--- src/rtl/lsb_mem_port.sv ---
// Responder for LSB load/store requests: serialises 1/2/4-byte accesses onto a byte-wide RAM bus.
// Optional `MEMCTRL_IO_STALL_EN holds IO-region stores in IO_WAIT while io_buffer_full is set.
module lsb_mem_port #(
   parameter int         ROB_W  = 32,
   parameter logic [1:0] IO_SEL = 2'b11
) (
   input  logic             clk,
   input  logic             rst,
   input  logic             rdy,
   input  logic             lsb_req_flag,
   input  logic [1:0]       lsb_req_width,
   input  logic             lsb_req_type,
   input  logic [31:0]      lsb_req_addr,
   input  logic [31:0]      lsb_req_data,
   input  logic [ROB_W-1:0] lsb_req_rob_id,
   input  logic             jump_wrong_stall,
   input  logic             io_buffer_full,
   output logic             lsb_done_flag,
   output logic             ld_cdb_flag,
   output logic [ROB_W-1:0] ld_cdb_rob_id,
   output logic [31:0]      ld_cdb_val,
   output logic [31:0]      mem_a,
   output logic [7:0]       mem_dout,
   output logic             mem_wr,
   input  logic [7:0]       mem_din
);

`ifdef MEMCTRL_IO_STALL_EN
   localparam logic IO_STALL_EN = 1'b1;
`else
   localparam logic IO_STALL_EN = 1'b0;
`endif

   typedef enum logic [1:0] {IDLE = 2'd0, IO_WAIT = 2'd1, LOAD = 2'd2, STORE = 2'd3} state_t;

   state_t           state_r, state_s;
   logic [31:0]      addr_r, addr_s, data_r, data_s, val_r, val_s;
   logic [2:0]       n_r, n_s, cnt_r, cnt_s, width_n_s;
   logic [ROB_W-1:0] rob_r, rob_s, cdb_rob_s;
   logic             flush_r, flush_s;
   logic             done_s, cdb_s, mem_wr_s;
   logic [31:0]      cdb_val_s, mem_a_s;
   logic [7:0]       mem_dout_s;
   logic             accept_s, io_stall_s, flush_now_s;
   logic [31:0]      data_shift_s, ld_merge_s, next_addr_s;

   // cnt_r counts edges since acceptance; a request seen during a done pulse is a stale repeat
   assign accept_s     = (state_r == IDLE) && lsb_req_flag && !lsb_done_flag;
   assign io_stall_s   = IO_STALL_EN && lsb_req_type && (lsb_req_addr[17:16] == IO_SEL);
   assign flush_now_s  = flush_r | jump_wrong_stall;
   assign data_shift_s = data_r >> {cnt_r, 3'b000};
   assign ld_merge_s   = val_r | ({24'd0, mem_din} << {cnt_r - 3'd2, 3'b000});
   assign next_addr_s  = addr_r + {29'd0, cnt_r};

   // Byte count for the requested width (reserved 10 behaves as word)
   always_comb begin
      case (lsb_req_width)
         2'b00:   width_n_s = 3'd1;
         2'b01:   width_n_s = 3'd2;
         default: width_n_s = 3'd4;
      endcase
   end

   // State register
   always_ff @(posedge clk) begin
      if (!rst) begin
         state_r <= IDLE;
      end else if (rdy) begin
         state_r <= state_s;
      end
   end

   // Next-state logic
   always_comb begin
      state_s = state_r;
      case (state_r)
         IDLE: begin
            if (!accept_s)          state_s = IDLE;
            else if (!lsb_req_type) state_s = LOAD;
            else if (io_stall_s)    state_s = IO_WAIT;
            else                    state_s = STORE;
         end
         IO_WAIT: begin
            if (!io_buffer_full) state_s = STORE;
            else                 state_s = IO_WAIT;
         end
         LOAD: begin
            if (cnt_r == n_r + 3'd1) state_s = IDLE;
            else                     state_s = LOAD;
         end
         STORE: begin
            if (cnt_r == n_r) state_s = IDLE;
            else              state_s = STORE;
         end
         default: state_s = IDLE;
      endcase
   end

   // Output / datapath next values
   always_comb begin
      addr_s     = addr_r;
      data_s     = data_r;
      n_s        = n_r;
      cnt_s      = cnt_r;
      rob_s      = rob_r;
      flush_s    = flush_r;
      val_s      = val_r;
      done_s     = 1'b0;
      cdb_s      = 1'b0;
      cdb_rob_s  = ld_cdb_rob_id;
      cdb_val_s  = ld_cdb_val;
      mem_a_s    = mem_a;
      mem_dout_s = mem_dout;
      mem_wr_s   = mem_wr;
      case (state_r)
         IDLE: begin
            mem_wr_s = 1'b0;
            if (accept_s) begin
               addr_s  = lsb_req_addr;
               data_s  = lsb_req_data;
               rob_s   = lsb_req_rob_id;
               n_s     = width_n_s;
               cnt_s   = 3'd1;
               flush_s = 1'b0;
               val_s   = 32'd0;
               mem_a_s = lsb_req_addr;
               if (lsb_req_type && !io_stall_s) begin
                  mem_wr_s   = 1'b1;
                  mem_dout_s = lsb_req_data[7:0];
               end else begin
                  mem_wr_s   = 1'b0;
               end
            end else begin
               cnt_s = cnt_r;
            end
         end
         IO_WAIT: begin
            if (!io_buffer_full) begin
               mem_wr_s   = 1'b1;
               mem_dout_s = data_r[7:0];
               cnt_s      = 3'd1;
            end else begin
               mem_wr_s   = 1'b0;
            end
         end
         LOAD: begin
            mem_wr_s = 1'b0;
            flush_s  = flush_now_s;
            cnt_s    = cnt_r + 3'd1;
            if (cnt_r < n_r) mem_a_s = next_addr_s;
            else             mem_a_s = mem_a;
            if (cnt_r >= 3'd2) val_s = ld_merge_s;
            else               val_s = val_r;
            // Last byte arrives on the done edge, so the result merges mem_din directly
            if (cnt_r == n_r + 3'd1) begin
               done_s    = 1'b1;
               cdb_s     = !flush_now_s;
               cdb_rob_s = rob_r;
               cdb_val_s = ld_merge_s;
            end else begin
               done_s    = 1'b0;
            end
         end
         STORE: begin
            cnt_s = cnt_r + 3'd1;
            if (cnt_r < n_r) begin
               mem_a_s    = next_addr_s;
               mem_dout_s = data_shift_s[7:0];
               mem_wr_s   = 1'b1;
            end else begin
               mem_wr_s   = 1'b0;
               done_s     = 1'b1;
            end
         end
         default: mem_wr_s = 1'b0;
      endcase
   end

   // Datapath and output registers
   always_ff @(posedge clk) begin
      if (!rst) begin
         addr_r        <= 32'd0;
         data_r        <= 32'd0;
         val_r         <= 32'd0;
         n_r           <= 3'd0;
         cnt_r         <= 3'd0;
         rob_r         <= '0;
         flush_r       <= 1'b0;
         lsb_done_flag <= 1'b0;
         ld_cdb_flag   <= 1'b0;
         ld_cdb_rob_id <= '0;
         ld_cdb_val    <= 32'd0;
         mem_a         <= 32'd0;
         mem_dout      <= 8'd0;
         mem_wr        <= 1'b0;
      end else if (rdy) begin
         addr_r        <= addr_s;
         data_r        <= data_s;
         val_r         <= val_s;
         n_r           <= n_s;
         cnt_r         <= cnt_s;
         rob_r         <= rob_s;
         flush_r       <= flush_s;
         lsb_done_flag <= done_s;
         ld_cdb_flag   <= cdb_s;
         ld_cdb_rob_id <= cdb_rob_s;
         ld_cdb_val    <= cdb_val_s;
         mem_a         <= mem_a_s;
         mem_dout      <= mem_dout_s;
         mem_wr        <= mem_wr_s;
      end
   end

endmodule

--- config.mk ---
export PLATFORM = asap7
export DESIGN_NAME = lsb_mem_port
export DESIGN_NICKNAME = d
export VERILOG_FILES = /design/src/rtl/lsb_mem_port.sv
export SDC_FILE = /design/constraint.sdc
export NUM_CORES = 1
export LEC_CHECK = 0
export BUFFER_PORTS_ARGS = -buffer_cell BUFx2_ASAP7_75t_R
export CORE_MARGIN = 0.5
export CORE_UTILIZATION = 52
export CORNER = TC
export DETAILED_ROUTE_END_ITERATION = 8
export PLACE_DENSITY_LB_ADDON = 0.2
export SYNTH_ARGS = -nofsm -noshare
export SYNTH_HDL_FRONTEND = slang
export SYNTH_SLANG_ARGS = --single-unit
export TNS_END_PERCENT = 100
--- constraint.sdc ---
# times in ps, capacitances in fF
create_clock -name clk -period 476 [get_ports clk]
set_input_delay 23.8 -clock clk [delete_from_list [all_inputs] [get_ports clk]]
set_output_delay 23.8 -clock clk [all_outputs]
set_load 5 [all_outputs]
### Word-level counts from Yosys, hierarchy flattened

Cells that the tools add are included.

* register bits after elaboration: 244
* bits of input ports: 113
* output and inout port bits: 107
* logic and storage cells: 87

* add/subtract/negate cells: 4
* order comparisons: 2
* equal/unequal tests: 12
* shift-type cells: 2
* multiplexer cells: 33
* bitwise operators: 2
* reduce and logical (&&, ||, !) cells: 17

Operators by type and width (number)
* $mux W32: 4
* $pmux W32 S2: 2
* $add A32 B3 Y32: 1
* $mux W8: 4
* $or A32 B32 Y32: 1
* $shl A8 B6 Y32: 1
* $shr A32 B6 Y8: 1
* $pmux W8 S3: 1
* $reduce_and A3 Y1: 4
* $mux W1: 10
* $ne A2 B2 Y1 const B: 5
* $pmux W3 S3: 1
* $mux W2: 4
* $pmux W2 S4: 1
* $reduce_and A4 Y1: 2
* $add A3 B1 Y3 const B: 2
* $eq A3 B3 Y1: 2
* $mux W3: 2
* $pmux W3 S2: 1
* $reduce_and A6 Y1: 1
* $eq A2 B1 Y1 const B: 2
* $eq A2 B2 Y1 const B: 2
* $logic_not A2 Y1: 2
* $pmux W1 S2: 2
* other kinds (11): 14

### Depth between registers and ports, before layout

* depth in word-level cells: 5
* mapped depth: 11
* mapped depth without buffers: 8

### Worst setup path before layout

Ideal clock, no wire load.

* kind: reg2reg
* start: register cnt_r[0]
* end: register mem_a[30]
* setup time: 20.4 ps
* arrival time: 444.9 ps
* data required time: 455.6 ps
* slack: 10.7 ps
* cell stages (with the launch flop): 12
* cells stage by stage: DFFHQNx1 > BUFx2 > BUFx2 > BUFx2 > NOR2x1 > FAx1 > MAJx2 > OR5x1 > OR5x1 > OR5x1 > XOR2x2 > AO221x1

* cells in the longest elaborated chain, start to end: 3
* elaborated cells between the ends (all ways): 6

RTL lines
* start: declaration: RTL line 38 `logic [2:0] n_r, n_s, cnt_r, cnt_s, width_n_s;`
* start signal: assignment: RTL line 201 `cnt_r <= cnt_s;`
* $add A32 B3 Y32 or $lt A3 B3 Y1 (tied branches): RTL line 53, 150, 166
* $mux W32 or $ne A2 B1 Y1 (tied branches)
* $pmux W32 S2 or $reduce_and A4 Y1 (tied branches)
* end signal: assignment: RTL line 208 `mem_a <= mem_a_s;`
* end: declaration: RTL line 22 `output logic [31:0] mem_a,`

Several ways; a longest one is shown, not always the timed one. The select of a mux whose other input is x is not followed.
A chain may end at the register's enable or synchronous reset.

### Worst setup path after layout

* start: register cnt_r[0]
* end: register ld_cdb_val[23]

* cells in the longest elaborated chain, start to end: 3
* elaborated cells between the ends (all ways): 5

RTL lines
* $sub A3 B2 Y3: RTL line 52 `assign ld_merge_s = val_r | ({24'd0, mem_din} << {cnt_r - 3'd2, 3'b000});`
* $shl A8 B6 Y32: RTL line 52
* $or A32 B32 Y32: RTL line 52
* end signal: assignment: RTL line 207 `ld_cdb_val <= cdb_val_s;`
* end: declaration: RTL line 21 `output logic [31:0] ld_cdb_val,`

Several ways; a longest one is shown, not always the timed one.

==> results.py <==
metrics = {
    "outcome": {
        "run_status": "completed",
    },
    "yosys": {
        "yosysTopAreaCell": "DFFHQNx1",
        "syn-num-nets": 1439,
        "ys_seq_area_frac": 0.4040,
        "ys_types": 34,
        "synth_ff_type": "DFFHQNx1",
        "synth_cells": 1325,
        "synth_top_area_frac": 0.4040,
        "async_flop_share": 0,
        "synthTopCellsByArea": "DFFHQNx1 (40%), OA211x2 (13%), AO211x2 (8.5%)",
        "avgSynthCellArea_um2": 0.1329,
        "synth-seq-cells": 244,
        "synthesis.area_um2": 176.1,
        "yosys_warnings": 1,
    },
    "timing": {
        "fin_crit_ps": 433.0,
        "fmax_ghz": 2.309,
        "maxSlewViolCount": 0,
        "finalSetupViolCount": 0,
        "finalHoldViolCount": 0,
        "skew_ps": 8.470,
        "rsz0062_at_grt": "no",
        "setup_tns_ps": 0,
        "worstMarginPinSlew_ps": 257.9,
        "whs_ps": 3.651,
        "timing.final.ws_setup_ps": 42.98,
        "max_slew_margin": 0.1940,
        "post-route-period-util": 0.9097,
    },
    "detailed_routing": {
        "routed-wl-m3_um": 2094,
        "top_layer_used": "M5",
        "wl_per_cell_um": 2.016,
        "drc": 0,
        "wl_m4_um": 383,
        "vias": 14521,
        "ant_nets": 0,
        "drt_first_iter_violations": 374,
        "wl_m2_um": 1463,
        "viasPerCell": 7.199,
        "finalWirelength_um": 4066,
        "drtPass1Iterations": 4,
    },
    "finish": {
        "multi_input_area_um2": 87.38,
        "finish.utilization": 0.6678,
        "fillers": 1762,
        "drive_above_1_share": 0.5619,
        "diodes": 0,
        "stdcell_count": 2017,
        "final_common_cell": "BUFx2",
        "final_cell_mix": "BUFx2 (603), DFFHQNx1 (243), INVx1 (210)",
        "register_area_um2": 71.17,
        "final_nets": 1974,
        "area_growth_pct": 27.83,
    },
    "grt": {
        "gr-total-overflow": 0,
        "grt_pass1_wl_um": 6389,
        "grt.total_usage": 0.1253,
        "grt_max_degree": 106,
        "grt_pass1_vias": 13642,
    },
    "floorplanning": {
        "die-area_um2": 376.4,
        "rows": 68,
        "io_pins": 220,
        "core_um2": 337.1,
        "start_util": 0.5224,
        "die_y_um": 19.40,
        "die_w_um": 19.40,
    },
    "setup_path": {
        "crit_fanout": 45,
        "crit_chain": "BUFx3 > INVx1 > AND3x1 > OA21x2 > OAI21x1 > BUFx6f > AO211x2 > OA211x2",
        "start_kind": "flip-flop",
        "critPathArrivalTime_ps": 518,
        "worstSetupEndpointType": "flip-flop",
        "worst_path_max_delay_cell": "BUFx3",
        "critPathMaxStageDelay_ps": 62,
        "cp.required_ps": 561,
        "regToRegSetupSlack_ps": 43,
        "timing.rr.start": "cnt_r[0]",
        "r2r_end": "ld_cdb_val[23]",
        "ff2ff_path_depth": 8,
        "worstSetupPathType": "flip-flop to flip-flop",
    },
    "placement": {
        "gp_congestion": 0.5409,
        "post-place-ws_ps": 72.38,
        "portBuffers": 219,
        "dp_cells": 1590,
        "place_hpwl_um": 2393,
    },
    "min_path": {
        "hold_start": "lsb_req_flag",
        "hold_class": "input port to flip-flop",
        "hold-path-endpoint": "mem_wr",
        "hold_path_depth": 5,
    },
    "power": {
        "leakage_uw": 0.2111,
        "p_per_area_nw_per_um2": 6786,
        "worst_ir_drop_vdd_mv": 2.062,
    },
    "clock_network": {
        "clkSinkCount": 244,
        "ctsHtreeMaxLevel": 1,
        "cts_tree": "done",
        "ctsRootBufferMaster": "BUFx4",
        "clk_pin_slew_worst_paths_ps": 17,
        "cts_max_path_buffers": 3,
        "cts_setup_buffers": 0,
        "cts_buffers": 30,
        "worstSkewPairLatency_ps": 102,
    },
    "job": {
        "maxCapViolations": 0,
    },
}
[synthesized netlist by cell type (17+ instances only)]
| cell | count |
|---|---|
| OR3x1 | 24 |
| NOR2x1 | 26 |
| OR2x2 | 62 |
| OA211x2 | 193 |
| INVx1 | 210 |
| DFFHQNx1 | 244 |
| NAND2x1 | 68 |
| OR4x1 | 18 |
| AO211x2 | 64 |
| AND3x1 | 70 |
| BUFx2 | 113 |
| AO21x1 | 104 |
| AND2x2 | 17 |
[worst max-delay path: cells and delay by family, from the launching register on]
family                 cells  cell delay (ps)
AO/OA/AOI/OAI              4              131
buffers and inverters      3              151
flip-flops                 1               59
AND/OR/NAND/NOR            1               27
[flip-flops by register name, indices dropped and copies added (netlist names)]
name and count:
addr_r 32, cnt_r 3, data_r 32, flush_r 1, ld_cdb_flag 1, ld_cdb_rob_id 32, ld_cdb_val 32, lsb_done_flag 1
mem_a 32, mem_dout 8, mem_wr 1, n_r 3, rob_r 32, state_r 2, val_r 32
[per-layer routing]
layer	vias to the layer above	global-route usage
M7	-	0
M5	0	0.02378
M6	0	0
M2	7745	0.2834
M3	944	0.2737
M1	5671	-
M4	161	0.02420
[worst max path at each step]
stage                     depth (start not counted)  slack (ps)                end      from
final                                             8          43     ld_cdb_val[23]  cnt_r[0]
after CTS                                         8          69          mem_a[21]  cnt_r[0]
after floorplan                                  11          11          mem_a[30]  cnt_r[0]
after global routing                              8          27     ld_cdb_val[13]  cnt_r[0]
after global placement                            7          78          mem_a[29]  cnt_r[0]
after detailed placement                          8          72  ld_cdb_rob_id[28]  cnt_r[0]
[through the flow]
| stage | total power [µW] | area, µm² |
|---|---|---|
| 6_report | 1528 | 225.1 |
| 3_5_place_dp | 988.9 | 190.3 |
| 5_1_grt | 1565 | 225.1 |
| 3_3_place_gp | 987.6 | 190.3 |
| 4_1_cts | 1521 | 221.9 |
| 2_1_floorplan | 935.4 | 176.1 |
[logic make-up after synthesis]
kind of cell             after synthesis  synth area share
AO/OA/AOI/OAI                        434            0.3231
flip-flops                           244            0.4040
adder cells (fa/ha/maj)                2          0.001904
XOR/XNOR                              22           0.02004
buffers and inverters                325           0.09977
AND/OR/NAND/NOR                      298            0.1512
[where the power goes]
part	internal [µW]	total [µW]	switching (µW)
combinational	174	342	168
sequential	665	690	25.5
clock	276	495	219
[layout make-up]
| cell class | count | share of cell area |
|---|---|---|
| Inverter | 211 | 0.04106 |
| Tap cell | 136 | 0.01762 |
| Sequential cell | 244 | 0.3161 |
| Clock inverter | 1 | 0.001425 |
| Clock buffer | 52 | 0.03226 |
| Timing Repair Buffer | 617 | 0.2033 |
| Multi-Input combinational cell | 756 | 0.3882 |
[repair_timing]
| item | in CTS | in global routing |
|---|---|---|
| gates resized for setup | 0 | 0 |
| hold buffers | 330 | 44 |
| hold endpoints to repair | 178 | 48 |
Note: power is estimated with default switching activity, not from simulation.
